[src/rtl/qam_demod_sync_ctrl_pkg.sv]
// Shared definitions for the QAM-16 carrier-sync controller and the demultiplier.
// Both blocks take their default timing from here, so they cannot drift apart.
package qam_demod_sync_ctrl_pkg;

   localparam int DEF_CARRIER_PERIOD = 16;
   localparam int DEF_DSP_LATENCY    = 4;
   localparam int DEF_FIFO_DEPTH     = 64;
   localparam int DEF_CNT_WIDTH      = 8;

   typedef enum logic [1:0] {
      IDLE      = 2'd0,
      WAIT_ZERO = 2'd1,
      RUN       = 2'd2,
      FLUSH     = 2'd3
   } demod_state_t;

endpackage

[src/rtl/qam_demod_sync_ctrl_if.sv]
// Sample-FIFO / carrier-generator / demultiplier handshake seen by the sync controller.
// master = datapath side, slave = controller side.
interface qam_demod_sync_ctrl_if;

   logic qam_valid;
   logic cor_valid;
   logic cor_zero;
   logic fifo_empty;
   logic fifo_full;
   logic fifo_rd_en;
   logic fifo_flush;
   logic lock;

   modport master (
      output qam_valid, cor_valid, cor_zero, fifo_empty, fifo_full,
      input  fifo_rd_en, fifo_flush, lock
   );

   modport slave (
      input  qam_valid, cor_valid, cor_zero, fifo_empty, fifo_full,
      output fifo_rd_en, fifo_flush, lock
   );

endinterface

[src/rtl/qam_demod_sync_ctrl_sticky_err.sv]
// Sticky error flag: set has priority over clear so a fault coinciding with a clear
// is never lost.
module qam_demod_sync_ctrl_sticky_err (
   input  logic axi_clk,
   input  logic axi_rstn,
   input  logic set,
   input  logic clr,
   output logic q
);

   always_ff @(posedge axi_clk or negedge axi_rstn) begin
      if (!axi_rstn) begin
         q <= 1'b0;
      end else if (set) begin
         q <= 1'b1;
      end else if (clr) begin
         q <= 1'b0;
      end
   end

endmodule

[src/rtl/qam_demod_sync_ctrl.sv]
// Carrier-synchronisation controller: starts FIFO reads on carrier zero phase, polices
// the zero-phase period, gates demultiplier validity and flushes/re-acquires on faults.
//
// state     | meaning
// ----------+----------------------------------------------------------------
// IDLE      | no valid input; waiting for samples and carrier together
// WAIT_ZERO | inputs valid; waiting for carrier zero phase to align reads
// RUN       | reading FIFO, checking zero-phase period, lock after DSP delay
// FLUSH     | FIFO/DSP flush for DSP_LATENCY+1 cycles, then back to IDLE
module qam_demod_sync_ctrl
   import qam_demod_sync_ctrl_pkg::*;
#(
   parameter int CARRIER_PERIOD = DEF_CARRIER_PERIOD,
   parameter int DSP_LATENCY    = DEF_DSP_LATENCY,
   parameter int FIFO_DEPTH     = DEF_FIFO_DEPTH,
   parameter int CNT_WIDTH      = DEF_CNT_WIDTH
) (
   input  logic                 axi_clk,
   input  logic                 axi_rstn,
   qam_demod_sync_ctrl_if.slave sync_if,
   input  logic                 err_clr,
   output logic [1:0]           state_o,
   output logic [CNT_WIDTH-1:0] resync_cnt,
   output logic                 err_phase,
   output logic                 err_ovf,
   output logic                 err_underrun
);

   localparam int PH_W = $clog2(CARRIER_PERIOD);
   localparam int FL_W = $clog2(DSP_LATENCY + 2);

   localparam logic [PH_W-1:0] PH_LAST   = PH_W'(CARRIER_PERIOD - 1);
   localparam logic [PH_W-1:0] PH_FIRST  = PH_W'(1);
   localparam logic [FL_W-1:0] FLUSH_END = FL_W'(DSP_LATENCY);
   localparam logic [FL_W-1:0] LOCK_AT   = FL_W'(DSP_LATENCY + 1);

   // The FIFO must hold at least one carrier period of samples during acquisition.
   if (FIFO_DEPTH < CARRIER_PERIOD || CARRIER_PERIOD < 2) begin : g_cfg_check
      $error("qam_demod_sync_ctrl: need CARRIER_PERIOD >= 2 and FIFO_DEPTH >= CARRIER_PERIOD");
   end

   demod_state_t        state;
   logic [PH_W-1:0]     phase_cnt;
   logic [FL_W-1:0]     flush_cnt;
   logic [FL_W-1:0]     lock_cnt;
   logic                rd_en;
   logic                flush;
   logic                lock;

   logic                both_valid;
   logic                ovf_hit;
   logic                phase_bad;
   logic                run_exit;
   logic                underrun_hit;
   logic [PH_W-1:0]     phase_nxt;
   logic [FL_W-1:0]     lock_nxt;

   always_comb begin
      both_valid   = sync_if.qam_valid && sync_if.cor_valid;
      ovf_hit      = sync_if.fifo_full && sync_if.qam_valid;
      phase_bad    = (state == RUN) && both_valid &&
                     (sync_if.cor_zero != (phase_cnt == '0));
      run_exit     = (state == RUN) && (!both_valid || ovf_hit || phase_bad);
      underrun_hit = sync_if.fifo_empty && rd_en;
      phase_nxt    = (phase_cnt == PH_LAST) ? '0 : phase_cnt + 1'b1;
      lock_nxt     = (lock_cnt == LOCK_AT) ? lock_cnt : lock_cnt + 1'b1;
   end

   // Outputs default low each cycle; only a state that keeps them high re-asserts them.
   always_ff @(posedge axi_clk or negedge axi_rstn) begin
      if (!axi_rstn) begin
         state      <= IDLE;
         phase_cnt  <= '0;
         flush_cnt  <= '0;
         lock_cnt   <= '0;
         rd_en      <= 1'b0;
         flush      <= 1'b0;
         lock       <= 1'b0;
         resync_cnt <= '0;
      end else begin
         rd_en <= 1'b0;
         flush <= 1'b0;
         lock  <= 1'b0;
         unique case (state)
            IDLE: begin
               if (both_valid) begin
                  state <= WAIT_ZERO;
               end
            end
            WAIT_ZERO: begin
               if (!both_valid) begin
                  state <= IDLE;
               end else if (sync_if.cor_zero) begin
                  state     <= RUN;
                  phase_cnt <= PH_FIRST;
                  lock_cnt  <= '0;
                  rd_en     <= 1'b1;
               end
            end
            RUN: begin
               if (run_exit) begin
                  state     <= FLUSH;
                  flush_cnt <= '0;
                  lock_cnt  <= '0;
                  flush     <= 1'b1;
                  if (resync_cnt != '1) begin
                     resync_cnt <= resync_cnt + 1'b1;
                  end
               end else begin
                  phase_cnt <= phase_nxt;
                  lock_cnt  <= lock_nxt;
                  rd_en     <= 1'b1;
                  lock      <= (lock_nxt == LOCK_AT);
               end
            end
            FLUSH: begin
               if (flush_cnt == FLUSH_END) begin
                  state <= IDLE;
               end else begin
                  flush_cnt <= flush_cnt + 1'b1;
                  flush     <= 1'b1;
               end
            end
         endcase
      end
   end

   assign sync_if.fifo_rd_en = rd_en;
   assign sync_if.fifo_flush = flush;
   assign sync_if.lock       = lock;
   assign state_o            = state;

   qam_demod_sync_ctrl_sticky_err u_err_phase (
      .axi_clk  (axi_clk),
      .axi_rstn (axi_rstn),
      .set      (phase_bad),
      .clr      (err_clr),
      .q        (err_phase)
   );

   qam_demod_sync_ctrl_sticky_err u_err_ovf (
      .axi_clk  (axi_clk),
      .axi_rstn (axi_rstn),
      .set      (ovf_hit),
      .clr      (err_clr),
      .q        (err_ovf)
   );

   qam_demod_sync_ctrl_sticky_err u_err_underrun (
      .axi_clk  (axi_clk),
      .axi_rstn (axi_rstn),
      .set      (underrun_hit),
      .clr      (err_clr),
      .q        (err_underrun)
   );

endmodule

[src/flat_wrapper.sv]
// flat-port wrapper written by rule: the top's interface ports become plain ports
module qam_demod_sync_ctrl_flat import qam_demod_sync_ctrl_pkg::*;
#(
   parameter int CARRIER_PERIOD = DEF_CARRIER_PERIOD,
   parameter int DSP_LATENCY    = DEF_DSP_LATENCY,
   parameter int FIFO_DEPTH     = DEF_FIFO_DEPTH,
   parameter int CNT_WIDTH      = DEF_CNT_WIDTH
)
  (axi_clk, axi_rstn, err_clr, state_o, resync_cnt, err_phase, err_ovf, err_underrun, sync_if_qam_valid, sync_if_cor_valid, sync_if_cor_zero, sync_if_fifo_empty, sync_if_fifo_full, sync_if_fifo_rd_en, sync_if_fifo_flush, sync_if_lock);
  qam_demod_sync_ctrl_if sync_if_i ();
  input  logic axi_clk;
  input  logic axi_rstn;
  input  logic err_clr;
  output logic [1:0] state_o;
  output logic [CNT_WIDTH-1:0] resync_cnt;
  output logic err_phase;
  output logic err_ovf;
  output logic err_underrun;
  input wire logic [$bits(sync_if_i.qam_valid)-1:0] sync_if_qam_valid;
  input wire logic [$bits(sync_if_i.cor_valid)-1:0] sync_if_cor_valid;
  input wire logic [$bits(sync_if_i.cor_zero)-1:0] sync_if_cor_zero;
  input wire logic [$bits(sync_if_i.fifo_empty)-1:0] sync_if_fifo_empty;
  input wire logic [$bits(sync_if_i.fifo_full)-1:0] sync_if_fifo_full;
  output wire logic [$bits(sync_if_i.fifo_rd_en)-1:0] sync_if_fifo_rd_en;
  output wire logic [$bits(sync_if_i.fifo_flush)-1:0] sync_if_fifo_flush;
  output wire logic [$bits(sync_if_i.lock)-1:0] sync_if_lock;
  assign sync_if_i.qam_valid = sync_if_qam_valid;
  assign sync_if_i.cor_valid = sync_if_cor_valid;
  assign sync_if_i.cor_zero = sync_if_cor_zero;
  assign sync_if_i.fifo_empty = sync_if_fifo_empty;
  assign sync_if_i.fifo_full = sync_if_fifo_full;
  assign sync_if_fifo_rd_en = sync_if_i.fifo_rd_en;
  assign sync_if_fifo_flush = sync_if_i.fifo_flush;
  assign sync_if_lock = sync_if_i.lock;
  qam_demod_sync_ctrl #(.CARRIER_PERIOD(CARRIER_PERIOD), .DSP_LATENCY(DSP_LATENCY), .FIFO_DEPTH(FIFO_DEPTH), .CNT_WIDTH(CNT_WIDTH)) u_core (.axi_clk(axi_clk), .axi_rstn(axi_rstn), .sync_if(sync_if_i), .err_clr(err_clr), .state_o(state_o), .resync_cnt(resync_cnt), .err_phase(err_phase), .err_ovf(err_ovf), .err_underrun(err_underrun));
endmodule
[config.mk]
export PLATFORM = asap7
export DESIGN_NAME = qam_demod_sync_ctrl_flat
export DESIGN_NICKNAME = d
export VERILOG_FILES = /design/src/rtl/qam_demod_sync_ctrl_pkg.sv /design/src/rtl/qam_demod_sync_ctrl_if.sv /design/src/rtl/qam_demod_sync_ctrl_sticky_err.sv /design/src/rtl/qam_demod_sync_ctrl.sv /design/src/flat_wrapper.sv
export SDC_FILE = /design/constraint.sdc
export NUM_CORES = 1
export LEC_CHECK = 0
export ABC_CLOCK_PERIOD_IN_PS = 180
export BUFFER_PORTS_ARGS = -buffer_cell BUFx4_ASAP7_75t_R
export CAP_MARGIN = 20
export CORE_ASPECT_RATIO = 0.5
export CORE_MARGIN = 1
export CORE_UTILIZATION = 50
export CORNER = BC
export DETAILED_ROUTE_END_ITERATION = 10
export PLACE_DENSITY_LB_ADDON = 0.3
export SYNTH_ARGS = -nofsm -noshare
export SYNTH_HDL_FRONTEND = slang
export SYNTH_SLANG_ARGS = --single-unit
[constraint.sdc]
# times in ps, capacitances in fF
create_clock -name axi_clk -period 180 [get_ports axi_clk]
set_input_delay 18 -clock axi_clk [delete_from_list [all_inputs] [get_ports axi_clk]]
set_output_delay 18 -clock axi_clk [all_outputs]
set_load 1 [all_outputs]
### After elaboration in Yosys (flattened, before gate mapping)

Cells that the tools add are included.

* flip-flop bits (word level): 26
* latch bits: 0
* RAM bits: 0
* ROM bits: 0
* input port bits: 8
* word-level logic and storage cells: 85
* memories kept: 0

* add/subtract/negate cells: 4
* multipliers: 0
* div/mod/pow operators: 0
* order comparisons: 0
* equal/unequal tests: 17
* shifts and indexed selects: 0
* muxes and demuxes: 32
* bitwise gates (word level): 0
* reductions and logical operators: 21

Operator list (count)
* $mux W3: 6
* $mux W4: 4
* $pmux W3 S2: 2
* $mux W1: 11
* $mux W2: 5
* $reduce_bool A2 Y1: 5
* $eq A3 B3 Y1 const B: 3
* $reduce_and A3 Y1: 3
* $add A8 B1 Y8 const B: 1
* $ne A2 B1 Y1 const B: 4
* $ne A8 B8 Y1 const B: 1
* $pmux W2 S4: 1
* $pmux W4 S2: 1
* $reduce_and A4 Y1: 2
* $add A3 B1 Y3 const B: 2
* $logic_and A1 B1 Y1: 6
* $ne A2 B2 Y1 const B: 3
* $add A4 B1 Y4 const B: 1
* $eq A2 B2 Y1 const B: 2
* $eq A4 B4 Y1 const B: 1
* $logic_not A4 Y1: 1
* $pmux W1 S2: 2
* $ne A3 B3 Y1 const B: 1
* $eq A2 B1 Y1 const B: 1
* other kinds (4): 5

### Depth between registers and ports, before layout

Gate-level depths: netlist of run 1.

* depth after elaboration: 7
* depth in mapped cells: 6

### By module

Synthesis of run 1 repeated with hierarchy kept, for this count alone.

* cells, all modules: 145
* area total of the unflattened synthesis: 20.179 µm²

Modules (own cells, without submodules)
* qam_demod_sync_ctrl: times used 1, cells an instance 130, area an instance 18.254 µm²
* qam_demod_sync_ctrl_sticky_err: times used 3, cells an instance 5, area an instance 0.642 µm²

### Worst setup path after synthesis of run 1

Ideal clock, no wire load.

* path type: reg2reg
* from: register u_core.phase_cnt[1]
* to: register u_core.phase_cnt[0]
* arrival: 168.9 ps
* slack: -3.6 ps
* stages on the path, launching flop included: 7
* path buffers: 1
* cell sequence: DFFASRHQNx1 -> AND4x2 -> XNOR2x1 -> AO21x2 -> BUFx6f -> OA21x2 -> OA21x2

* word-level cells in the longest chain between the ends: 7
* elaborated cells on any way between the ends: 11

Ends and longest elaborated chain
* from (decl): RTL line qam_demod_sync_ctrl.sv:43 `logic [PH_W-1:0] phase_cnt;`
* from (signal assigned): RTL line qam_demod_sync_ctrl.sv:110 `phase_cnt <= phase_nxt;`
* $logic_not A4 Y1: RTL line qam_demod_sync_ctrl.sv:62 `(sync_if.cor_zero != (phase_cnt == '0));`
* $ne A1 B1 Y1: RTL line qam_demod_sync_ctrl.sv:62
* $logic_and A1 B1 Y1: RTL line qam_demod_sync_ctrl.sv:61 `phase_bad = (state == RUN) && both_valid &&`
* $logic_or A1 B1 Y1: RTL line qam_demod_sync_ctrl.sv:63 `run_exit = (state == RUN) && (!both_valid || ovf_hit || phase_bad);`
* $logic_and A1 B1 Y1: RTL line qam_demod_sync_ctrl.sv:63
* $ne A2 B2 Y1 (no line)
* $reduce_and A4 Y1 (no line)

Parallel ways exist; a longest one is shown, timed or not. The select of a mux whose other input is x is not followed.
A chain may end at the register's enable or synchronous reset.

### Final worst setup path of run 1

* from: register u_core.phase_cnt[3]
* to: register u_core.resync_cnt[0]

* word-level cells in the longest chain between the ends: 6

Ends and longest elaborated chain
* $logic_not A4 Y1: RTL line qam_demod_sync_ctrl.sv:62
* $ne A1 B1 Y1: RTL line qam_demod_sync_ctrl.sv:62
* $logic_and A1 B1 Y1: RTL line qam_demod_sync_ctrl.sv:61
* $logic_or A1 B1 Y1: RTL line qam_demod_sync_ctrl.sv:63
* $logic_and A1 B1 Y1: RTL line qam_demod_sync_ctrl.sv:63
* $reduce_and A3 Y1 (no line)
* to (signal assigned): RTL line qam_demod_sync_ctrl.sv:107 `resync_cnt <= resync_cnt + 1'b1;`
* to (decl): RTL line qam_demod_sync_ctrl.sv:23 `output logic [CNT_WIDTH-1:0] resync_cnt,`

Every way passes these cells.

==> results.ini, run 1 <==
[timing]
tightestPinTransition_ps=91.6
drv_slew=0
finalHoldViolations=0
max_slew_margin=0.714
worst_hold_slack_ps=7.39
period_minus_slack_ps=182
final.period_utilization=1.01
clock-skew-final_ps=4.33
setup_violations=3
rsz0062_at_grt=yes
fmax_mhz=5510
setup_ws_ps=-1.64

[layout]
final_util=0.731
nNetsFinal=213
layout.cells.non_filler=234
diodes=0
area_delta_synth_final_pct=34.4
drive_gt1_frac=0.348
nFillCells=197

[yosys]
netlist_instances=131
netlist_area_um2=19.3
ys.flop_type=DFFASRHQNx1
synth_cell_types=27
syn_area_per_cell_um2=0.147
synth_area_leaders=DFFASRHQNx1 51%, INVx1 5.9%, AO21x1 5.0%
yosys_warnings=1
netlist_top_cells_count=26 x DFFASRHQNx1, 26 x INVx1, 11 x AO21x1, 8 x NAND2x1
yosys.area.top_type_share=0.512
ys_seq_elements=26
ys_seq_area_frac=0.512
yosysTopAreaCell=DFFASRHQNx1
synthArstFlopShare=1.00

[worst_setup_path]
crit_fanout=7
worst_path_max_delay_cell=DFFASRHQNx1
cp.depth=7
timing.rr.end=u_core.resync_cnt[0]
worst_ep_arrival_time_ps=206
cpMostUsedCell=BUFx3
critPathRequiredTime_ps=205
end_kind=flip-flop
reg2reg_slack_ps=-2
slowest_delay_ps=47
startpoint_type=flip-flop
path_class=flip-flop to flip-flop
crit_chain=AND4x2, XNOR2x1, AO21x2, BUFx3, BUFx3, OAI21x1, AND2x2
critPathTopFamily=flip-flops
reg2regPathDepth=7
crit-reg2reg-launch=u_core.phase_cnt[3]
critPathBufInv=2

[worst_hold_path]
min_path_type=primary input to flip-flop
worstHoldPathCells=3
min_from=sync_if_fifo_empty
hold_end=u_core.u_err_underrun.q

[route]
wire_per_inst_um=1.51
viasPerCell=6.01
wl_um=353
drc=0
dr_wl_m3_um=163
drt-m2-wl_um=137
wl_m4_um=43
dr.pass1.iters=3
num_vias=1406
drt_iter0_drc=15
drtAntennaViolNets=0

[clock_tree]
clk_latency_ps=38
cts_tree=built
clockBufferDepth=2
cts.sinks=26
numCtsBuffers=3
clkTransAtPathRegs_ps=32
clock-root-buffer=BUFx2
htree_levels=1

[placed_design]
port_buffers=23
gp_congestion=0.556
post-dp-hpwl_um=268
post-place-ws_ps=1.84
placed_cells=220

[power_and_ir_drop]
p_leak_nw=13.6
combPwrFrac=0.525
p_seq_frac=0.364
p_int_mw=0.650
switching_share=0.349
power.switching_mw=0.348
p_per_area_nw_per_um2=38500
finalPower_mw=0.998
peakVddDrop_mv=8.22
clkPwrFrac=0.111

[floorplan]
initial_utilization=0.544
die-area_um2=68.9
rows=15
io_pins=24
fp.coreArea_um2=35.4
dieHeight_um=6.39
dieWidth_um=10.8

[global_route]
m4_usage=0.0266
grt_pass1_wl_um=595
use_m3=0.124
grt-ovfl-total=0
grt_use_total=0.0676
grt_pass1_vias=1293
use_m2=0.164
grt_max_degree=27
grt.busiest_layer=M2

[status]
violations=setup timing
status=finished, violations left

[job]
maxCapViolCount=0

==> flip-flops by register name, indices dropped and copies added (netlist names) <==
| register | flops |
|---|---|
| u_core.resync_cnt | 8 |
| u_core.phase_cnt | 4 |
| u_core.flush_cnt | 3 |
| u_core.lock_cnt | 3 |
| u_core.state_o | 2 |
| u_core.sync_if.fifo_flush | 1 |
| u_core.sync_if.fifo_rd_en | 1 |
| u_core.sync_if.lock | 1 |
| u_core.u_err_ovf.q | 1 |
| u_core.u_err_phase.q | 1 |
| u_core.u_err_underrun.q | 1 |
==> area by class of cell <==
| class | count | area, um2 | area share |
|---|---|---|---|
| Clock buffer | 4 | 0.394 | 0.0152 |
| Multi-Input combinational cell | 77 | 8.14 | 0.314 |
| Tie cell | 26 | 1.14 | 0.0439 |
| Timing Repair Buffer | 45 | 4.34 | 0.168 |
| Sequential cell | 26 | 9.86 | 0.381 |
| Inverter | 26 | 1.15 | 0.0445 |
| Tap cell | 30 | 0.875 | 0.0338 |
==> power by group through the flow <==
stage | sequential, mW | combinational [mW] | clock (mW)
floorplan | 0.380 | 0.291 | 0
global placement | 0.366 | 0.490 | 0
detailed placement | 0.368 | 0.495 | 0
CTS | 0.362 | 0.515 | 0.113
global route | 0.368 | 0.547 | 0.118
finish | 0.363 | 0.524 | 0.111
==> cells by family (layout without fill, tap and decap cells) <==
logic type	Yosys count	after routing	share of synthesized area
xor+xnor	6	6	0.0507
flops	26	26	0.512
other cells	1	26	0.00227
simple gates	45	45	0.226
compound gates	26	26	0.142
buf+inv	27	75	0.0666
==> how the worst max path moves through the flow <==
stage               slack, ps                    to                 from
finish                     -2  u_core.resync_cnt[0]  u_core.phase_cnt[3]
detailed placement          2  u_core.resync_cnt[3]  u_core.phase_cnt[2]
global placement            4  u_core.resync_cnt[3]  u_core.phase_cnt[2]
CTS                      -0.5   u_core.flush_cnt[0]  u_core.phase_cnt[2]
global route               -5  u_core.resync_cnt[0]  u_core.phase_cnt[3]
floorplan                  -2   u_core.phase_cnt[0]  u_core.phase_cnt[1]
==> metrics by stage <==
step / area [um2] / setup TNS [ps]
finish: 25.9 / -2.60
global route: 25.9 / -24.2
CTS: 25.7 / -0.483
global placement: 24.5 / 0
detailed placement: 24.5 / 0
floorplan: 20.4 / -2.98
==> layer usage <==
layer  vias up  part of all wire
M7           -                 0
M6           0                 0
M5           0             0.023
M4          12              0.12
M3          93              0.46
M2         751              0.39
M1         550                 -
==> layout by cell type, fill, tap and decap left out, types with 2 or more instances in the layout <==
cell type,synthesis,layout
DFFASRHQNx1,26,26
TIEHIx1,1,26
INVx1,26,25
BUFx4,0,23
BUFx3,0,12
AO21x1,11,11
BUFx2,0,10
NAND2x1,8,8
NOR2x1,7,7
OR3x1,7,7
AND2x2,6,5
AND3x1,5,5
XNOR2x2,5,5
OAI21x1,4,4
AND4x2,3,3
OA21x2,3,3
OR4x1,3,3
AOI21x1,3,3
BUFx6f,1,3
AO22x1,2,2
==> what timing repair did <==
action,CTS,global route
pin swaps,3,7
hold buffers,7,0
endpoints found under the hold margin,29,0
setup buffers,3,0
resized for setup,0,5
setup endpoints to repair,3,12
==> worst min-delay path: cells and delay by family <==
family / cells / cell delay [ps]
buffers and inverters: 2 / 27
AOI/OAI and AO/OA: 1 / 15
Power figures use the tool's default switching activity.
==> run 2, diff against run 1 <==
--- a/config.mk
+++ b/config.mk
@@ -14,2 +14,3 @@
 export CORNER = BC
+export CTS_BUF_LIST = BUFx16f_ASAP7_75t_R
 export DETAILED_ROUTE_END_ITERATION = 10
==> constraint.sdc (replaced) <==
# times in ps, capacitances in fF
create_clock -name axi_clk -period 180 [get_ports axi_clk]
set_input_delay 27 -clock axi_clk [delete_from_list [all_inputs] [get_ports axi_clk]]
set_output_delay 27 -clock axi_clk [all_outputs]
set_load 1 [all_outputs]
==> results.ini, run 2 (synthesized netlist as in run 1, its figures left out) <==
[status]
status=finished, final reports clean

[layout]
final_cell_area_um2=25.8
diodes=0
final_cell_mix=26 x INVx1, 26 x DFFASRHQNx1, 26 x TIEHIx1
largestRegisters=u_core.resync_cnt (8), u_core.phase_cnt (4)
area_delta_synth_final_pct=33.9
nNetsFinal=205
nFillCells=181
largest_register_ffs=8
regMostFlops=u_core.resync_cnt
drive_gt1_frac=0.316

[worst_hold_path]
min_path_type=primary input to asynchronous set/reset pin

[job]
maxCapViolCount=0

[route]
dr_wl_m3_um=159
wl_m4_um=43
highest_layer=M5
num_vias=1350
drt-m2-wl_um=135
drc=0
dr.pass1.iters=4
wire_per_inst_um=1.53
drtAntennaViolNets=0
wl_um=346
viasPerCell=5.97
drt_iter0_drc=22

[timing]
drv_slew=0
rsz0062_at_grt=yes
max_slew_margin=0.848
setup_violations=0
period_minus_slack_ps=178
fmax_mhz=5620
clock-skew-final_ps=1.41
worst_hold_slack_ps=4.89
tightestPinTransition_ps=48.7
final.period_utilization=0.989
finalHoldViolations=0

[placed_design]
placed_area_um2=24.5
gp_congestion=0.556
post-dp-hpwl_um=268
port_buffers=23

[worst_setup_path]
crit_fanout=8
worst_ep_arrival_time_ps=193
crit_chain=AND4x2, XNOR2x1, AO21x2, BUFx6f, AND3x1, AO21x1
slowest_delay_ps=42
critPathRequiredTime_ps=195
startpoint_type=flip-flop
worst_path_max_delay_cell=DFFASRHQNx1
end_kind=flip-flop
path_class=flip-flop to flip-flop

[power_and_ir_drop]
clkPwrFrac=0.211
p_per_area_nw_per_um2=42800
p_leak_nw=13.7
p_int_mw=0.746
p_seq_frac=0.330
power.switching_mw=0.358
switching_share=0.324
combPwrFrac=0.459
peakVddDrop_mv=12.0

[floorplan]
dieWidth_um=10.8
fp.coreArea_um2=35.4
rows=15
io_pins=24
die-area_um2=68.9
initial_utilization=0.544
dieHeight_um=6.39

[clock_tree]
cts.sinks=26
cts_tree=built
clk_latency_ps=29
cts_hold_buf=0
numCtsBuffers=3
clockBufferDepth=2
clkTransAtPathRegs_ps=9
htree_levels=1
clock-root-buffer=BUFx16f

[global_route]
grt_max_degree=27
grt_pass1_wl_um=594
grt_pass1_vias=1298
grt-ovfl-total=0
grt_use_total=0.0677

## run 2: cell type report
class | count | area [um2] | area share
sequential | 26 | 9.86 | 0.382
clock inverter | 1 | 0.0583 | 0.00226
timing repair buffer | 37 | 3.63 | 0.141
inverter | 26 | 1.14 | 0.0441
tie | 26 | 1.14 | 0.0441
multi-input combinational | 77 | 8.14 | 0.315
clock buffer | 3 | 0.962 | 0.0373
tap | 30 | 0.875 | 0.0339
## run 2: critical path, delay by kind of cell, from the launching register on
kind	cells	cell delay (ps)
simple gates	2	46
buf+inv	1	18
compound gates	2	38
xor+xnor	1	18
flops	1	42
## run 2: final timing paths
kind	start	endpoint	slack, ps	depth (start not counted)
worst max-delay path	u_core.phase_cnt[3]	u_core.flush_cnt[0]	2	6
worst min-delay path	axi_rstn	u_core.resync_cnt[5]	5	1
worst max register to register	u_core.phase_cnt[3]	u_core.flush_cnt[0]	2	6
worst min register to register	u_core.u_err_phase.q	u_core.u_err_phase.q	38	1
max in group asynchronous	axi_rstn	u_core.resync_cnt[2]	161	1
min in group axi_clk	err_clr	u_core.u_err_phase.q	9	2
## run 2: power groups by stage
stage	clock network [mW]	logic (mW)	registers (mW)
finish	0.233	0.506	0.365
global route	0.241	0.528	0.370
CTS	0.234	0.498	0.365
detailed placement	0	0.495	0.368
global placement	0	0.490	0.366
floorplan	0	0.291	0.380
## run 2: stage by stage
| step | setup WS [ps] | cells | TNS [ps] | power, mW | util |
|---|---|---|---|---|---|
| floorplan | -2.43 | 156 | -2.98 | 0.672 | - |
| global placement | 4.12 | 220 | 0 | 0.857 | 0.693 |
| detailed placement | 1.84 | 220 | 0 | 0.863 | 0.693 |
| CTS | 0.788 | 224 | 0 | 1.10 | 0.721 |
| global route | -2.47 | 226 | -3.27 | 1.14 | 0.728 |
| finish | 1.94 | 226 | 0 | 1.10 | 0.728 |
## run 2: metal layers
layer  vias up  GRT usage
M2         725      0.162
M6           0          0
M5           0     0.0156
M3          81      0.129
M1         534          -
M7           -          0
M4          10     0.0272
## run 2: timing repair
item / in CTS / in global routing
resized for setup: 0 / 1
endpoints found under the setup margin: 0 / 6
setup buffers: 0 / 2
==> run 3, diff against run 2 <==
--- a/config.mk
+++ b/config.mk
@@ -11,4 +11,4 @@
 export CORE_ASPECT_RATIO = 0.5
-export CORE_MARGIN = 1
-export CORE_UTILIZATION = 50
+export CORE_MARGIN = 2
+export CORE_UTILIZATION = 40
 export CORNER = BC
==> constraint.sdc (replaced) <==
# times in ps, capacitances in fF
create_clock -name axi_clk -period 180 [get_ports axi_clk]
set_input_delay 9 -clock axi_clk [delete_from_list [all_inputs] [get_ports axi_clk]]
set_output_delay 9 -clock axi_clk [all_outputs]
set_load 1 [all_outputs]
==> results.ini, run 3 (synthesized netlist as in run 1, its figures left out) <==
[power_and_ir_drop]
power.switching_mw=0.364
p_per_area_nw_per_um2=42400
combPwrFrac=0.463
p_seq_frac=0.323
peakVddDrop_mv=10.1
p_int_mw=0.750
clkPwrFrac=0.214
switching_share=0.327
p_leak_nw=13.8

[route]
wire_per_inst_um=1.57
num_vias=1378
wl_m4_um=30
drc=0
drtAntennaViolNets=0
wl_um=368
dr_wl_m3_um=178
viasPerCell=5.86
drt_iter0_drc=18
drt-m2-wl_um=144
dr.pass1.iters=2

[layout]
layout.cells.non_filler=235
regMostFlops=u_core.resync_cnt
nNetsFinal=210
diodes=0
final_util=0.589
largestRegisters=u_core.resync_cnt (8), u_core.phase_cnt (4)
final_cell_area_um2=26.3
drive_gt1_frac=0.333
largest_register_ffs=8
final_cell_mix=26 x INVx1, 26 x DFFASRHQNx1, 26 x TIEHIx1
area_delta_synth_final_pct=36.4
nFillCells=246

[clock_tree]
numCtsBuffers=3
clk_latency_ps=30
cts_tree=built
htree_levels=1
clockBufferDepth=2
clock-root-buffer=BUFx16f
clkTransAtPathRegs_ps=12
cts.sinks=26

[floorplan]
dieWidth_um=13.8
dieHeight_um=8.91
rows=17
io_pins=24
die-area_um2=123
initial_utilization=0.432
fp.coreArea_um2=44.6

[placed_design]
placed_cells=226
post-place-ws_ps=-0.457
port_buffers=23
placed_area_um2=24.8
gp_congestion=0.566
post-dp-hpwl_um=291

[global_route]
grt_max_degree=27
grt_pass1_vias=1292
grt_pass1_wl_um=604
grt-ovfl-total=0
grt_use_total=0.0375

[timing]
setup_violations=3
clock-skew-final_ps=2.81
worst_hold_slack_ps=-1.76
setup_ws_ps=-0.819
fmax_mhz=5530
finalHoldViolations=9
finalSetupTns_ps=-1.73
drv_slew=0
tightestPinTransition_ps=49.5
period_minus_slack_ps=181
rsz0062_at_grt=yes
max_slew_margin=0.845
final.period_utilization=1.00

[worst_setup_path]
worst_path_max_delay_cell=DFFASRHQNx1
reg2reg_slack_ps=-0.8
crit_fanout=7
critPathTopFamily=simple AND/OR/NAND/NOR gates
worst_ep_arrival_time_ps=196
path_class=flip-flop to flip-flop
crit-reg2reg-launch=u_core.phase_cnt[0]
crit_chain=AND4x2, XNOR2x1, AO21x2, BUFx4f, OR4x1, AND2x2
timing.rr.end=u_core.resync_cnt[6]
slowest_delay_ps=43
critPathBufInv=1
end_kind=flip-flop
reg2regPathDepth=6
critPathRequiredTime_ps=195
startpoint_type=flip-flop
cp-startpoint=u_core.phase_cnt[0]

[status]
violations=hold timing, setup timing
status=finished, violations left

[job]
maxCapViolCount=0

[worst_hold_path]
min_path_type=primary input to asynchronous set/reset pin

## run 3: timing repair
item / in CTS / in global routing
setup endpoints to repair: 3 / 7
pin swaps: 1 / 2
gates resized for setup: 1 / 1
endpoints found under the hold margin: 28 / 1
hold buffers: 3 / 1
setup buffers: 1 / 0
gates cloned: 0 / 0
## run 3: power groups by stage
| stage | registers (mW) | clock network, mW | logic (mW) |
|---|---|---|---|
| detailed placement | 0.364 | 0 | 0.509 |
| global route | 0.365 | 0.246 | 0.541 |
| finish | 0.360 | 0.238 | 0.516 |
| CTS | 0.360 | 0.240 | 0.520 |
| floorplan | 0.380 | 0 | 0.291 |
| global placement | 0.363 | 0 | 0.505 |
## run 3: per-layer routing
layer	vias up	track usage	part of all wire
M2	753	0.0756	0.39
M7	-	0	0
M1	544	-	-
M3	63	0.0756	0.48
M4	18	0.0183	0.082
M5	0	0.0133	0.041
M6	0	0	0
## run 3: per-stage QoR
step / power [mW] / hold slack [ps]
floorplan: 0.672 / -7.90
global placement: 0.867 / 18.3
detailed placement: 0.873 / 18.8
CTS: 1.12 / 0.308
global route: 1.15 / 0.300
finish: 1.11 / -1.76
## run 3: cell type report
| cell class | count | area (um2) | area share |
|---|---|---|---|
| clock buffer | 3 | 0.962 | 0.0366 |
| clock inverter | 1 | 0.0729 | 0.00277 |
| inverter | 26 | 1.14 | 0.0433 |
| multi-input combinational | 77 | 8.14 | 0.310 |
| sequential | 26 | 9.86 | 0.375 |
| tap | 34 | 0.991 | 0.0377 |
| tie | 26 | 1.14 | 0.0433 |
| timing repair buffer | 42 | 3.98 | 0.151 |
## run 3: worst max-delay path by stage
stage / end / slack [ps] / depth (start not counted)
6_report: u_core.resync_cnt[6] / -0.8 / 6
3_3_place_gp: u_core.resync_cnt[3] / 3 / 5
5_1_grt: u_core.resync_cnt[3] / -4 / 5
3_5_place_dp: u_core.resync_cnt[3] / -0.5 / 5
2_1_floorplan: u_core.phase_cnt[0] / -2 / 6
4_1_cts: u_core.resync_cnt[3] / -0.5 / 5
